This run uses the ASAP7 PDK with modified .lib files. The gates' delay, capacitance and power values were changed, so the results differ from those of the original ASAP7. The other PDK files (.lef, .gds, wire RC) are unchanged.

$ cat config.mk
export PLATFORM = asap7
export DESIGN_NAME = min_sec_counter_flat
export DESIGN_NICKNAME = d
export VERILOG_FILES = /design/src/rtl/min_sec_counter_pkg.sv /design/src/rtl/min_sec_counter_if.sv /design/src/rtl/min_sec_counter_btn_edge.sv /design/src/rtl/min_sec_counter.sv /design/src/flat_wrapper.sv
export SDC_FILE = /design/constraint.sdc
export NUM_CORES = 1
export LEC_CHECK = 0
export BUFFER_PORTS_ARGS = -buffer_cell BUFx3_ASAP7_75t_R
export CAP_MARGIN = 20
export CELL_PAD_IN_SITES_DETAIL_PLACEMENT = 0
export CELL_PAD_IN_SITES_GLOBAL_PLACEMENT = 2
export CORE_ASPECT_RATIO = 0.5
export CORE_MARGIN = 1
export CORE_UTILIZATION = 42
export CORNER = TC
export CTS_CLUSTER_SIZE = 12
export DETAILED_ROUTE_END_ITERATION = 10
export PLACE_DENSITY_LB_ADDON = 0.05
export SLEW_MARGIN = 10
export SYNTH_ARGS = -nofsm -noshare
export SYNTH_HDL_FRONTEND = slang
export SYNTH_SLANG_ARGS = --single-unit
export TC_NLDM_LIB_FILES = /design/modified/asap7sc7p5t_AO_RVT_TT_nldm_211120.lib /design/modified/asap7sc7p5t_INVBUF_RVT_TT_nldm_220122.lib /design/modified/asap7sc7p5t_OA_RVT_TT_nldm_211120.lib /design/modified/asap7sc7p5t_SIMPLE_RVT_TT_nldm_211120.lib /design/modified/asap7sc7p5t_SEQ_RVT_TT_nldm_220123.lib
$ cat constraint.sdc
# times in ps, capacitances in fF
create_clock -name CLK -period 290 [get_ports CLK]
set_input_delay 29 -clock CLK [delete_from_list [all_inputs] [get_ports CLK]]
set_output_delay 29 -clock CLK [all_outputs]
set_load 5 [all_outputs]
$ cat src/rtl/min_sec_counter_pkg.sv
// min_sec_counter_pkg: shared state encoding, digit limits and widths for the minutes:seconds counter.
package min_sec_counter_pkg;
    typedef enum logic {STOP, RUN} state_t;
    localparam int TENS_W    = 3;
    localparam int UNITS_W   = 4;
    localparam int TENS_MAX  = 5;
    localparam int UNITS_MAX = 9;
endpackage

$ cat src/rtl/min_sec_counter_if.sv
// min_sec_counter_if: button inputs and digit/status outputs of the counter core.
interface min_sec_counter_if;
    import min_sec_counter_pkg::*;
    logic               nSTART;
    logic               nCLEAR;
    logic [TENS_W-1:0]  secup;
    logic [UNITS_W-1:0] seclow;
    logic [TENS_W-1:0]  minup;
    logic [UNITS_W-1:0] minlow;
    logic               running;
    logic               wrap;
    modport master (output nSTART, nCLEAR, input secup, seclow, minup, minlow, running, wrap);
    modport slave  (input nSTART, nCLEAR, output secup, seclow, minup, minlow, running, wrap);
endinterface

$ cat src/rtl/min_sec_counter_btn_edge.sv
// btn_edge: 2-flop synchronizer plus one-cycle pulse on each high-to-low button transition.
module btn_edge (
    input  logic CLK,
    input  logic nRST,
    input  logic nbtn,
    output logic press
);
    logic [2:0] sr;
    always_ff @(posedge CLK or negedge nRST)
        if (!nRST) sr <= '1;
        else sr <= {sr[1:0], nbtn};
    assign press = sr[2] & ~sr[1];
endmodule

$ cat src/rtl/min_sec_counter.sv
// min_sec_counter: 1 Hz prescaler and BCD 00:00..59:59 counter with run/stop and clear buttons.
module min_sec_counter
    import min_sec_counter_pkg::*;
#(
    parameter int DIV_MAX = 50_000_000
) (
    input logic              CLK,
    input logic              nRST,
    min_sec_counter_if.slave io
);
    localparam int PW = $clog2(DIV_MAX);
    localparam logic [PW-1:0]      P_ONE  = PW'(1);
    localparam logic [PW-1:0]      P_LAST = PW'(DIV_MAX - 1);
    localparam logic [TENS_W-1:0]  T_ONE  = TENS_W'(1);
    localparam logic [TENS_W-1:0]  T_MAX  = TENS_W'(TENS_MAX);
    localparam logic [UNITS_W-1:0] U_ONE  = UNITS_W'(1);
    localparam logic [UNITS_W-1:0] U_MAX  = UNITS_W'(UNITS_MAX);
    state_t             state, state_d;
    logic [PW-1:0]      presc, presc_d;
    logic [UNITS_W-1:0] sl, ml, sl_d, ml_d;
    logic [TENS_W-1:0]  su, mu, su_d, mu_d;
    logic               start_p, clear_p, tick, c1, c2, c3, c4, wrap_d;
    btn_edge u_start (.CLK(CLK), .nRST(nRST), .nbtn(io.nSTART), .press(start_p));
    btn_edge u_clear (.CLK(CLK), .nRST(nRST), .nbtn(io.nCLEAR), .press(clear_p));
    always_ff @(posedge CLK or negedge nRST)
        if (!nRST) begin
            state      <= STOP;
            io.running <= 1'b0;
            io.wrap    <= 1'b0;
            presc      <= '0;
            sl         <= '0;
            su         <= '0;
            ml         <= '0;
            mu         <= '0;
        end else begin
            state      <= state_d;
            io.running <= state_d == RUN;
            io.wrap    <= wrap_d;
            presc      <= presc_d;
            sl         <= sl_d;
            su         <= su_d;
            ml         <= ml_d;
            mu         <= mu_d;
        end
    // Carries ripple through all four digits in one cycle; a stop press still lets the tick land.
    always_comb begin
        tick    = state == RUN && presc == P_LAST;
        presc_d = state == RUN ? (tick ? '0 : presc + P_ONE) : presc;
        c1      = tick && sl == U_MAX;
        c2      = c1 && su == T_MAX;
        c3      = c2 && ml == U_MAX;
        c4      = c3 && mu == T_MAX;
        sl_d    = tick ? (c1 ? '0 : sl + U_ONE) : sl;
        su_d    = c1 ? (c2 ? '0 : su + T_ONE) : su;
        ml_d    = c2 ? (c3 ? '0 : ml + U_ONE) : ml;
        mu_d    = c3 ? (c4 ? '0 : mu + T_ONE) : mu;
        wrap_d  = c4;
        state_d = start_p ? (state == RUN ? STOP : RUN) : state;
        if (clear_p) begin
            presc_d = '0;
            sl_d    = '0;
            su_d    = '0;
            ml_d    = '0;
            mu_d    = '0;
            wrap_d  = 1'b0;
            state_d = STOP;
        end
    end
    assign io.secup  = su;
    assign io.seclow = sl;
    assign io.minup  = mu;
    assign io.minlow = ml;
endmodule

$ cat src/flat_wrapper.sv
// flat-port wrapper written by rule: the top's interface ports become plain ports
module min_sec_counter_flat import min_sec_counter_pkg::*;
#(
    parameter int DIV_MAX = 50_000_000
)
  (CLK, nRST, io_nSTART, io_nCLEAR, io_secup, io_seclow, io_minup, io_minlow, io_running, io_wrap);
  min_sec_counter_if io_i ();
  input logic CLK;
  input logic nRST;
  input wire logic [$bits(io_i.nSTART)-1:0] io_nSTART;
  input wire logic [$bits(io_i.nCLEAR)-1:0] io_nCLEAR;
  output wire logic [$bits(io_i.secup)-1:0] io_secup;
  output wire logic [$bits(io_i.seclow)-1:0] io_seclow;
  output wire logic [$bits(io_i.minup)-1:0] io_minup;
  output wire logic [$bits(io_i.minlow)-1:0] io_minlow;
  output wire logic [$bits(io_i.running)-1:0] io_running;
  output wire logic [$bits(io_i.wrap)-1:0] io_wrap;
  assign io_i.nSTART = io_nSTART;
  assign io_i.nCLEAR = io_nCLEAR;
  assign io_secup = io_i.secup;
  assign io_seclow = io_i.seclow;
  assign io_minup = io_i.minup;
  assign io_minlow = io_i.minlow;
  assign io_running = io_i.running;
  assign io_wrap = io_i.wrap;
  min_sec_counter #(.DIV_MAX(DIV_MAX)) u_core (.CLK(CLK), .nRST(nRST), .io(io_i));
endmodule
$ cat asap7_excerpts/config.mk
# Some lines of asap7/config.mk
# The design's config.mk overrides what is set with ?=.
export DONT_USE_CELLS          = *x1p*_ASAP7* *xp*_ASAP7*
export DONT_USE_CELLS          += SDF* ICG*
export MIN_ROUTING_LAYER       ?= M2
export MIN_CLK_ROUTING_LAYER   ?= M4
export MAX_ROUTING_LAYER       ?= M7
$ cat asap7_excerpts/tech.lef
# Some lines of asap7/lef/asap7_tech_1x_201209.lef
LAYER M1
  TYPE ROUTING ;
  DIRECTION VERTICAL ;
  PITCH 0.036 ;
  WIDTH 0.018 ;
END M1
LAYER M2
  TYPE ROUTING ;
  DIRECTION HORIZONTAL ;
  WIDTH 0.018 ;
  PITCH 0.045 0.036 ;
END M2
LAYER M3
  TYPE ROUTING ;
  DIRECTION VERTICAL ;
  PITCH 0.036 ;
  WIDTH 0.018 ;
END M3
LAYER M4
  TYPE ROUTING ;
  DIRECTION HORIZONTAL ;
  PITCH 0.048 ;
  WIDTH 0.024 ;
END M4
LAYER M5
  TYPE ROUTING ;
  DIRECTION VERTICAL ;
  PITCH 0.048 ;
  WIDTH 0.024 ;
END M5
LAYER M6
  TYPE ROUTING ;
  DIRECTION HORIZONTAL ;
  PITCH 0.064 ;
  WIDTH 0.032 ;
END M6
LAYER M7
  TYPE ROUTING ;
  DIRECTION VERTICAL ;
  PITCH 0.064 ;
  WIDTH 0.032 ;
  TYPE ROUTING ;
  DIRECTION VERTICAL ;
END M7
# Some lines of asap7/lef/asap7sc7p5t_28_R_1x_220121a.lef
SITE asap7sc7p5t
  CLASS CORE ;
  SIZE 0.054 BY 0.270 ;
END asap7sc7p5t
$ cat asap7_excerpts/setRC.tcl
# Some lines of asap7/setRC.tcl
# Resistance in kohm and capacitance in fF, per um of wire. Final timing uses extracted values instead.
set_layer_rc -layer M2 -resistance 4.62311E-02 -capacitance 1.84542E-01
set_layer_rc -layer M3 -resistance 3.63251E-02 -capacitance 1.53955E-01
set_layer_rc -layer M4 -resistance 2.03083E-02 -capacitance 1.89434E-01
set_layer_rc -layer M5 -resistance 1.93005E-02 -capacitance 1.71593E-01
set_layer_rc -layer M6 -resistance 1.18619E-02 -capacitance 1.76146E-01
set_layer_rc -layer M7 -resistance 1.25311E-02 -capacitance 1.47030E-01
set_wire_rc -signal -resistance 3.23151E-02 -capacitance 1.73323E-01
set_wire_rc -clock -resistance 5.13971E-02 -capacitance 1.44549E-01
$ cat asap7_excerpts/modified/cells.lib
/* modified .lib: these are not the original PDK's values */
/* An excerpt, not the whole library; the values are the modified ones that the flow read. Cells:
   for some kinds of gate, the type with the most instances after synthesis. It also covers part of
   the worst setup path after synthesis. Some of that path's arcs have their delay table, with only
   the index points near the path's slews and loads. Further tables are examples, with their first
   few index points only. All files have the units and conditions of the first. Other cells,
   attributes and tables are omitted. */
/* /design/modified/asap7sc7p5t_AO_RVT_TT_nldm_211120.lib (modified) */
library (asap7sc7p5t_AO_RVT_TT_nldm_211120) {
  delay_model : table_lookup;
  capacitive_load_unit (1,ff);
  leakage_power_unit : "1pW";
  time_unit : "1ps";
  voltage_unit : "1V";
  input_threshold_pct_fall : 50;
  input_threshold_pct_rise : 50;
  nom_voltage : 0.7;
  output_threshold_pct_fall : 50;
  output_threshold_pct_rise : 50;
  slew_lower_threshold_pct_fall : 10;
  slew_lower_threshold_pct_rise : 10;
  slew_upper_threshold_pct_fall : 90;
  slew_upper_threshold_pct_rise : 90;
  lu_table_template (delay_template_7x7_x1) {
    variable_1 : input_net_transition;
    variable_2 : total_output_net_capacitance;
  }
  cell (AOI211x1_ASAP7_75t_R) {
    area : 0.17496;
    leakage_power () {
      value : 70.9964;
    }
    pin (Y) {
      direction : output;
      function : "(!A1 * !B * !C) + (!A2 * !B * !C)";
      timing () {
        related_pin : "A1";
        timing_sense : negative_unate;
        timing_type : combinational;
        cell_rise (delay_template_7x7_x1) {
          index_1 ("5, 10");
          index_2 ("0.72, 1.44");
          values ( \
            "7.57251, 9.9644", \
            "8.31522, 10.7135" \
          );
        }
      }
    }
    pin (A1) {
      direction : input;
      capacitance : 0.837779;
      rise_capacitance : 0.829628;
      fall_capacitance : 0.837779;
    }
    pin (A2) {
      direction : input;
      capacitance : 0.923159;
      rise_capacitance : 0.907059;
      fall_capacitance : 0.923159;
    }
    pin (B) {
      direction : input;
      capacitance : 0.898285;
      rise_capacitance : 0.884302;
      fall_capacitance : 0.898285;
    }
    pin (C) {
      direction : input;
      capacitance : 0.983474;
      rise_capacitance : 0.983474;
      fall_capacitance : 0.98278;
    }
  }
}
/* /design/modified/asap7sc7p5t_INVBUF_RVT_TT_nldm_220122.lib (modified) */
library (asap7sc7p5t_INVBUF_RVT_TT_nldm_211120) {
  lu_table_template (delay_template_7x7_x1) {
    variable_1 : input_net_transition;
    variable_2 : total_output_net_capacitance;
  }
  cell (BUFx2_ASAP7_75t_R) {
    area : 0.0729;
    leakage_power () {
      value : 73.67;
    }
    pin (Y) {
      direction : output;
      function : "A";
      timing () {
        related_pin : "A";
        timing_sense : positive_unate;
        timing_type : combinational;
        cell_rise (delay_template_7x7_x1) {
          index_1 ("5, 10");
          index_2 ("1.44, 2.88");
          values ( \
            "15.2538, 18.2403", \
            "16.855, 19.7787" \
          );
        }
      }
    }
    pin (A) {
      direction : input;
      capacitance : 0.560993;
      rise_capacitance : 0.560993;
      fall_capacitance : 0.560941;
    }
  }
  cell (INVx1_ASAP7_75t_R) {
    area : 0.04374;
    leakage_power () {
      value : 34.788;
    }
    pin (Y) {
      direction : output;
      function : "!A";
      timing () {
        related_pin : "A";
        timing_sense : negative_unate;
        timing_type : combinational;
        cell_rise (delay_template_7x7_x1) {
          index_1 ("5, 10");
          index_2 ("0.72, 1.44");
          values ( \
            "5.18036, 7.38094", \
            "6.52452, 8.71193" \
          );
        }
      }
    }
    pin (A) {
      direction : input;
      capacitance : 0.570334;
      rise_capacitance : 0.570334;
      fall_capacitance : 0.570075;
    }
  }
}
/* /design/modified/asap7sc7p5t_OA_RVT_TT_nldm_211120.lib (modified) */
library (asap7sc7p5t_OA_RVT_TT_nldm_211120) {
  lu_table_template (delay_template_7x7_x1) {
    variable_1 : input_net_transition;
    variable_2 : total_output_net_capacitance;
  }
  cell (OA21x2_ASAP7_75t_R) {
    area : 0.10206;
    leakage_power () {
      value : 83.5763;
    }
    pin (Y) {
      direction : output;
      function : "(A1 * B) + (A2 * B)";
      timing () {
        related_pin : "A2";
        timing_sense : positive_unate;
        timing_type : combinational;
        cell_rise (delay_template_7x7_x1) {
          index_1 ("10, 20");
          index_2 ("1.44, 2.88");
          values ( \
            "21.7393, 25.3764", \
            "24.8307, 28.501" \
          );
        }
      }
    }
    pin (A1) {
      direction : input;
      capacitance : 0.626793;
      rise_capacitance : 0.618274;
      fall_capacitance : 0.626793;
    }
    pin (A2) {
      direction : input;
      capacitance : 0.660927;
      rise_capacitance : 0.659834;
      fall_capacitance : 0.660927;
    }
    pin (B) {
      direction : input;
      capacitance : 0.647099;
      rise_capacitance : 0.647099;
      fall_capacitance : 0.638575;
    }
  }
}
/* /design/modified/asap7sc7p5t_SIMPLE_RVT_TT_nldm_211120.lib (modified) */
library (asap7sc7p5t_SIMPLE_RVT_TT_nldm_211120) {
  lu_table_template (delay_template_7x7_x1) {
    variable_1 : input_net_transition;
    variable_2 : total_output_net_capacitance;
  }
  power_lut_template (power_template_7x7_x1) {
    variable_1 : input_transition_time;
    variable_2 : total_output_net_capacitance;
  }
  cell (AND3x1_ASAP7_75t_R) {
    area : 0.08748;
    leakage_power () {
      value : 42.3192;
    }
    pin (Y) {
      direction : output;
      function : "(A * B * C)";
      timing () {
        related_pin : "C";
        timing_sense : positive_unate;
        timing_type : combinational;
        cell_rise (delay_template_7x7_x1) {
          index_1 ("20, 40");
          index_2 ("0.72, 1.44");
          values ( \
            "22.9115, 26.1961", \
            "25.4652, 28.8304" \
          );
        }
      }
      internal_power () {
        related_pin : "C";
        rise_power (power_template_7x7_x1) {
          index_1 ("5, 10");
          index_2 ("0.72, 1.44");
          values ( \
            "0.0586514, 0.0612098", \
            "0.0567227, 0.0591639" \
          );
        }
      }
    }
    pin (A) {
      direction : input;
      capacitance : 0.513087;
      rise_capacitance : 0.512519;
      fall_capacitance : 0.513087;
    }
    pin (B) {
      direction : input;
      capacitance : 0.481123;
      rise_capacitance : 0.481123;
      fall_capacitance : 0.470758;
    }
    pin (C) {
      direction : input;
      capacitance : 0.480492;
      rise_capacitance : 0.480492;
      fall_capacitance : 0.469171;
    }
  }
  cell (AND5x2_ASAP7_75t_R) {
    area : 0.2916;
    pin (Y) {
      direction : output;
      function : "(A * B * C * D * E)";
      timing () {
        related_pin : "B";
        timing_sense : positive_unate;
        timing_type : combinational;
        cell_rise (delay_template_7x7_x1) {
          index_1 ("10, 20, 40, 80");
          index_2 ("5.76, 11.52");
          values ( \
            "40.5948, 52.1434", \
            "42.6839, 54.2343", \
            "46.6939, 58.2931", \
            "53.0236, 64.7799" \
          );
        }
      }
    }
    pin (A) {
      direction : input;
      capacitance : 0.867751;
      rise_capacitance : 0.862657;
      fall_capacitance : 0.867751;
    }
    pin (B) {
      direction : input;
      capacitance : 0.825605;
      rise_capacitance : 0.825605;
      fall_capacitance : 0.795903;
    }
    pin (C) {
      direction : input;
      capacitance : 0.850702;
      rise_capacitance : 0.850702;
      fall_capacitance : 0.820427;
    }
    pin (D) {
      direction : input;
      capacitance : 0.824428;
      rise_capacitance : 0.824428;
      fall_capacitance : 0.788812;
    }
    pin (E) {
      direction : input;
      capacitance : 0.813393;
      rise_capacitance : 0.813393;
      fall_capacitance : 0.77917;
    }
  }
  cell (NAND2x1_ASAP7_75t_R) {
    area : 0.08748;
    leakage_power () {
      value : 50.1795;
    }
    pin (Y) {
      direction : output;
      function : "(!A) + (!B)";
      timing () {
        related_pin : "A";
        timing_sense : negative_unate;
        timing_type : combinational;
        cell_rise (delay_template_7x7_x1) {
          index_1 ("5, 10, 20");
          index_2 ("0.72, 1.44");
          values ( \
            "8.92431, 11.4735", \
            "10.3995, 13.0324", \
            "13.5456, 16.1289" \
          );
        }
      }
    }
    pin (A) {
      direction : input;
      capacitance : 0.891165;
      rise_capacitance : 0.891165;
      fall_capacitance : 0.858574;
    }
    pin (B) {
      direction : input;
      capacitance : 0.891298;
      rise_capacitance : 0.889959;
      fall_capacitance : 0.891298;
    }
  }
  cell (NOR2x1_ASAP7_75t_R) {
    area : 0.08748;
    leakage_power () {
      value : 54.9821;
    }
    pin (Y) {
      direction : output;
      function : "(!A * !B)";
    }
    pin (A) {
      direction : input;
      capacitance : 1.07146;
      rise_capacitance : 1.03121;
      fall_capacitance : 1.07146;
    }
    pin (B) {
      direction : input;
      capacitance : 1.08838;
      rise_capacitance : 1.08838;
      fall_capacitance : 1.08574;
    }
  }
  cell (NOR2x2_ASAP7_75t_R) {
    area : 0.1458;
    pin (Y) {
      direction : output;
      function : "(!A * !B)";
      timing () {
        related_pin : "A";
        timing_sense : negative_unate;
        timing_type : combinational;
        cell_rise (delay_template_7x7_x1) {
          index_1 ("10, 20");
          index_2 ("2.88, 5.76");
          values ( \
            "13.7028, 19.3611", \
            "16.3932, 22.0943" \
          );
        }
      }
    }
    pin (A) {
      direction : input;
      capacitance : 2.06595;
      rise_capacitance : 1.99302;
      fall_capacitance : 2.06595;
    }
    pin (B) {
      direction : input;
      capacitance : 2.19439;
      rise_capacitance : 2.19439;
      fall_capacitance : 2.18657;
    }
  }
  cell (OR3x1_ASAP7_75t_R) {
    area : 0.08748;
    leakage_power () {
      value : 81.9928;
    }
    pin (Y) {
      direction : output;
      function : "(A) + (B) + (C)";
      internal_power () {
        related_pin : "C";
        rise_power (power_template_7x7_x1) {
          index_1 ("5, 10, 20");
          index_2 ("0.72, 1.44, 2.88");
          values ( \
            "0.0965984, 0.10064, 0.104127", \
            "0.0930368, 0.0970033, 0.101123", \
            "0.0893297, 0.0924312, 0.0958207" \
          );
        }
      }
    }
    pin (A) {
      direction : input;
      capacitance : 0.567849;
      rise_capacitance : 0.567849;
      fall_capacitance : 0.565836;
    }
    pin (B) {
      direction : input;
      capacitance : 0.53094;
      rise_capacitance : 0.520073;
      fall_capacitance : 0.53094;
    }
    pin (C) {
      direction : input;
      capacitance : 0.531214;
      rise_capacitance : 0.519334;
      fall_capacitance : 0.531214;
    }
  }
  cell (OR5x2_ASAP7_75t_R) {
    area : 0.13122;
    pin (Y) {
      direction : output;
      function : "(A) + (B) + (C) + (D) + (E)";
      timing () {
        related_pin : "E";
        timing_sense : positive_unate;
        timing_type : combinational;
        cell_fall (delay_template_7x7_x1) {
          index_1 ("20, 40, 80");
          index_2 ("1.44, 2.88, 5.76");
          values ( \
            "31.72, 34.5307, 38.9101", \
            "33.4364, 36.2494, 40.6366", \
            "36.2832, 39.0988, 43.5306" \
          );
        }
      }
    }
    pin (A) {
      direction : input;
      capacitance : 0.496421;
      rise_capacitance : 0.496421;
      fall_capacitance : 0.494363;
    }
    pin (B) {
      direction : input;
      capacitance : 0.450699;
      rise_capacitance : 0.439575;
      fall_capacitance : 0.450699;
    }
    pin (C) {
      direction : input;
      capacitance : 0.448929;
      rise_capacitance : 0.437609;
      fall_capacitance : 0.448929;
    }
    pin (D) {
      direction : input;
      capacitance : 0.450386;
      rise_capacitance : 0.438297;
      fall_capacitance : 0.450386;
    }
    pin (E) {
      direction : input;
      capacitance : 0.485945;
      rise_capacitance : 0.472995;
      fall_capacitance : 0.485945;
    }
  }
  cell (TIEHIx1_ASAP7_75t_R) {
    area : 0.04374;
    leakage_power () {
      value : 0.605015;
    }
    pin (H) {
      direction : output;
      function : "1";
    }
  }
  cell (XNOR2x2_ASAP7_75t_R) {
    area : 0.16038;
    leakage_power () {
      value : 139.557;
    }
    pin (Y) {
      direction : output;
      function : "(A * B) + (!A * !B)";
      timing () {
        related_pin : "A";
        timing_sense : positive_unate;
        timing_type : combinational;
        when : "B";
        cell_rise (delay_template_7x7_x1) {
          index_1 ("5, 10, 20");
          index_2 ("1.44, 2.88");
          values ( \
            "12.9596, 15.1467", \
            "13.6429, 15.8297", \
            "14.9733, 17.1529" \
          );
        }
      }
    }
    pin (A) {
      direction : input;
      capacitance : 0.924022;
      rise_capacitance : 0.919973;
      fall_capacitance : 0.924022;
    }
    pin (B) {
      direction : input;
      capacitance : 0.893331;
      rise_capacitance : 0.893331;
      fall_capacitance : 0.793982;
    }
  }
}
/* /design/modified/asap7sc7p5t_SEQ_RVT_TT_nldm_220123.lib (modified) */
library (asap7sc7p5t_SEQ_RVT_TT_nldm_220123) {
  lu_table_template (delay_template_7x7) {
    variable_1 : input_net_transition;
    variable_2 : total_output_net_capacitance;
  }
  power_lut_template (passive_power_template_7x1) {
    variable_1 : input_transition_time;
  }
  cell (DFFASRHQNx1_ASAP7_75t_R) {
    area : 0.37908;
    leakage_power () {
      value : 152.934;
    }
    pin (QN) {
      direction : output;
      function : "IQN";
      timing () {
        related_pin : "CLK";
        timing_sense : non_unate;
        timing_type : rising_edge;
        cell_fall (delay_template_7x7) {
          index_1 ("5, 10");
          index_2 ("1.44, 2.88, 5.76");
          values ( \
            "35.4611, 41.0018, 49.1936", \
            "36.5133, 42.0567, 50.2484" \
          );
        }
      }
    }
    pin (CLK) {
      direction : input;
      capacitance : 0.490673;
      rise_capacitance : 0.490673;
      fall_capacitance : 0.488762;
      internal_power () {
        when : "(!D * !RESETN * !SETN * !QN)";
        rise_power (passive_power_template_7x1) {
          index_1 ("5, 10");
          values ( \
            "0.226962, 0.224492" \
          );
        }
      }
    }
    pin (D) {
      direction : input;
      capacitance : 0.59538;
      rise_capacitance : 0.59538;
      fall_capacitance : 0.59228;
    }
    pin (RESETN) {
      direction : input;
      capacitance : 0.784177;
      rise_capacitance : 0.784177;
      fall_capacitance : 0.781563;
    }
    pin (SETN) {
      direction : input;
      capacitance : 1.14422;
      rise_capacitance : 1.14187;
      fall_capacitance : 1.14422;
    }
    ff (IQN,IQNN) {
      clear : "!SETN";
      clocked_on : "CLK";
      next_state : "!D";
      preset : "!RESETN";
    }
  }
}
Results with the modified .lib:
Cells and area after synthesis, for the excerpt's cell types --
Cells by type:
- DFFASRHQNx1 | count 48, total area 18.196 um^2
- INVx1 | count 30, total area 1.312 um^2
- AND3x1 | count 27, total area 2.362 um^2
- OR3x1 | count 24, total area 2.100 um^2
- NAND2x1 | count 18, total area 1.575 um^2
- OA21x2 | count 9, total area 0.919 um^2
- NOR2x1 | count 6, total area 0.525 um^2
- BUFx2 | count 6, total area 0.437 um^2
- AOI211x1 | count 5, total area 0.875 um^2
- XNOR2x2 | count 3, total area 0.481 um^2
- AND5x2 | count 2, total area 0.583 um^2
- NOR2x2 | count 1, total area 0.146 um^2
- OR5x2 | count 1, total area 0.131 um^2
- TIEHIx1 | count 1, total area 0.044 um^2
- other types (16) | count 72, total area 7.932 um^2
- total | count 253, total area 37.616 um^2

Cell delays on the worst setup path before layout --
Ideal clock, no wire load.
Launch: path type reg2reg, launch clock arrival 0.0 ps
Arc by arc:
- DFFASRHQNx1 | arc CLK to QN, edge in and out rise to fall, input transition 0.0 ps, load 3.55 fF, cell delay 41.9 ps
- OR5x2 | arc E to Y, edge in and out fall to fall, input transition 25.9 ps, load 4.35 fF, cell delay 37.3 ps
- NOR2x2 | arc A to Y, edge in and out fall to rise, input transition 16.7 ps, load 3.33 fF, cell delay 16.4 ps
- AND5x2 | arc C to Y, edge in and out rise to rise, input transition 19.8 ps, load 5.42 fF, cell delay 44.3 ps
- AND5x2 | arc B to Y, edge in and out rise to rise, input transition 29.6 ps, load 3.71 fF, cell delay 40.5 ps
- AND3x1 | arc C to Y, edge in and out rise to rise, input transition 23.5 ps, load 0.66 fF, cell delay 23.1 ps
- OA21x2 | arc A2 to Y, edge in and out rise to rise, input transition 11.5 ps, load 0.60 fF, cell delay 20.1 ps
End of the path: data arrival time 223.5 ps, data required time 278.5 ps, path slack 55.0 ps

Results with the modified .lib:
==> impl_metrics.tcl <==
set metrics [dict create \
    clkPwrFrac 0.520 \
    yosysMostFrequentCell "DFFASRHQNx1" \
    holdWs_ps 5.930 \
    vias 2566 \
    grt_setup_unrepaired "no" \
    synth-warning-count 1 \
    grt_pass1_wl_um 1155 \
    hold_path.class "in2reg" \
    startpoint_type "register" \
    m4_length_um 51 \
    whs_path_depth 3 \
    die_y_um 8.692 \
    p_comb_frac 0.108 \
    ys_seq_elements 48 \
    r2r_cells 6 \
    dp_cells 361 \
    die_area_um2 133.7 \
    ios 20 \
    pwr-share-seq 0.373 \
    power.density_nw_per_um2 6992 \
    clock_skew_ps 4.084 \
    crit_path_max_fanout 6 \
    first_pass_iters 4 \
    fill_cells 471 \
    coreArea_um2 86.43 \
    cts.sink_count 48 \
    numCtsBuffers 5 \
    crit_type "reg2reg" \
    timing.rr.end "u_core.io.minup[1]" \
    dpl_cell_area_um2 42.24 \
    min_from "io_nSTART" \
    wl_per_cell_um 1.901 \
    wl_m3_um 330 \
    tightest_slew_ps 149.5 \
    async_flop_share 1.000 \
    slew_headroom 0.5328 \
    multi_input_area_um2 17.39 \
    setup_viol 0 \
    synth_largest_area_cell "DFFASRHQNx1" \
    worstPathArrival_ps 293 \
    final.period_utilization 0.8643 \
    switching_power_w 0.0001043 \
    period_needed_ps 250.6 \
    cp_num_buf_inv 0 \
    num_rows 24 \
    timing.fmax_ghz 3.990 \
    status "finished, final reports clean" \
    top_layer "M5" \
    critPathMaxStageDelay_ps 49 \
    holdPathEnd "u_core.u_start.sr[0]" \
    drtIter0Drc 56 \
    synthCells 253 \
    crit_top_cell "AND5x2" \
    cp_cell_sequence "OR5x2 -> NOR2x2 -> AND5x2 -> AND5x2 -> AND3x1 -> OA21x2" \
    drive_above_1_share 0.2462 \
    place.gp.congestion 0.5450 \
    ys_types 30 \
    register_area_um2 18.20 \
    power.internal_w 0.0002019 \
    ys_seq_area_frac 0.4837 \
    clk_latency_ps 54 \
    synth_flop_cell "DFFASRHQNx1" \
    cp-end-kind "register" \
    cts_setup_buffers 0 \
    ir_worst_vdd_uv 2041 \
    worst_ep_required_time_ps 332 \
    htreeDepth 2 \
    wl_m2_um 314 \
    wl_um 709 \
    cpMaxStageDelayCell "DFFASRHQNx1" \
    die_w_um 15.38 \
    synthTopCellsByArea "DFFASRHQNx1 (48%), AND3x1 (6.3%), OR3x1 (5.6%)" \
    ys_top_cells_by_count "DFFASRHQNx1 (48), INVx1 (30), AND3x1 (27)" \
    fin_cells 373 \
    swShare 0.3406 \
    initial_core_util 0.4352 \
    fin_nets 328 \
    leakage_nw 17.81 \
    grt_pass1_vias 2353 \
    root_buffer "BUFx4" \
    cpLargestDelayFamily "simple AND/OR/NAND/NOR gates" \
    overflow 0 \
    design_area_um2 43.80 \
    r2r_slack_ps 39 \
    drv_cap 0 \
    synth_top_area_share 0.4837 \
    rr_startpoint "u_core.presc[0]" \
    drv_slew 0 \
    port_buffers 19 \
    cts_buffer_depth 2 \
    track_usage 0.06772 \
    avgSynthCellArea_um2 0.1487 \
    clk_pin_slew_ps 28 \
    viasPerCell 6.879 \
    area_growth_pct 16.44 \
    ant_nets 0 \
    hold_viol_final 0 \
    syn_area_um2 37.62 \
    power_w 0.0003063 \
    antenna_cells 0 \
    drc_errors 0 \
    tns_ps 0 \
    cts_tree "built" \
    hpwl_um 506.5 \
    grt_max_degree 49 \
]
==> placed cells by master, fill, tap and decap left out, types with 5 or more instances in the layout <==
cell and count:
NOR2x1 6, OA21x2 9, AOI211x1 5, OR4x1 8, OR3x1 24, OA211x2 6
AND3x1 27, BUFx4 5, OAI21x1 6, TIEHIx1 48, NAND2x1 18, AND2x2 9
BUFx3 21, OR2x2 11, AND4x1 11, DFFASRHQNx1 48, INVx1 30
==> metal layers <==
| metal | track usage | vias to the layer above |
|---|---|---|
| M1 | - | 976 |
| M6 | 0 | 0 |
| M7 | 0 | - |
| M3 | 0.1267 | 120 |
| M2 | 0.1636 | 1456 |
| M4 | 0.02499 | 14 |
| M5 | 0.01637 | 0 |
==> per-stage QoR <==
step | worst slack (ps) | util
after floorplan | 55.00 | -
after global placement | 47.28 | 0.4887
after detailed placement | 43.98 | 0.4887
after CTS | 40.03 | 0.5067
after global routing | 32.95 | 0.5067
final | 39.36 | 0.5067
==> power by group through the flow <==
stage / combinational [W] / sequential (W) / clock (W)
after CTS: 0.0000331 / 0.000114 / 0.000162
final: 0.0000330 / 0.000114 / 0.000159
after detailed placement: 0.0000321 / 0.000117 / 0
after floorplan: 0.0000232 / 0.000117 / 0
after global placement: 0.0000318 / 0.000117 / 0
after global routing: 0.0000353 / 0.000114 / 0.000166
==> state kept, by name (all words and copies together), names as in the netlist <==
register           cells
u_core.io.seclow       4
u_core.io.secup        3
u_core.io.minup        3
u_core.io.wrap         1
u_core.u_start.sr      3
u_core.u_clear.sr      3
u_core.io.minlow       4
u_core.io.running      1
u_core.presc          26
==> how the worst max path moves through the flow <==
stage	from	to	slack (ps)	cells after the start
finish	u_core.presc[0]	u_core.io.minup[1]	39	6
global route	u_core.presc[0]	u_core.io.minup[2]	33	6
CTS	u_core.presc[0]	u_core.io.minup[1]	40	6
detailed placement	u_core.presc[0]	u_core.io.minup[1]	44	6
global placement	u_core.presc[0]	u_core.io.minup[1]	47	6
floorplan	u_core.presc[0]	u_core.io.minup[2]	55	6
==> cells by family (layout without fill, tap and decap cells) <==
logic type,Yosys count,count (layout),synth area share
other,1,48,0.001163
DFF,48,48,0.4837
and+or+nand+nor,126,126,0.3271
buffers and inverters,38,63,0.05271
xor gates and xnor gates,6,6,0.02558
AOI/OAI and AO/OA,34,34,0.1097
==> area by class of cell <==
cell class | count | share of cell area
inverter | 30 | 0.02996
timing repair buffer | 25 | 0.04860
sequential | 48 | 0.4154
multi-input combinational | 166 | 0.3971
clock buffer | 7 | 0.02630
clock inverter | 1 | 0.002663
tie | 48 | 0.04794
tap | 48 | 0.03196
==> tightest hold or removal path, cell delays in order <==
cell and delay [ps]:
BUFx2 13, BUFx3 14, BUFx2 15
==> what timing repair did <==
item,4_1_cts,5_1_grt
setup endpoints to repair,0,0
hold endpoints to repair,2,0
gates resized for setup,0,0
hold buffers,4,0
No activity file was read; power rests on OpenSTA's default activity.
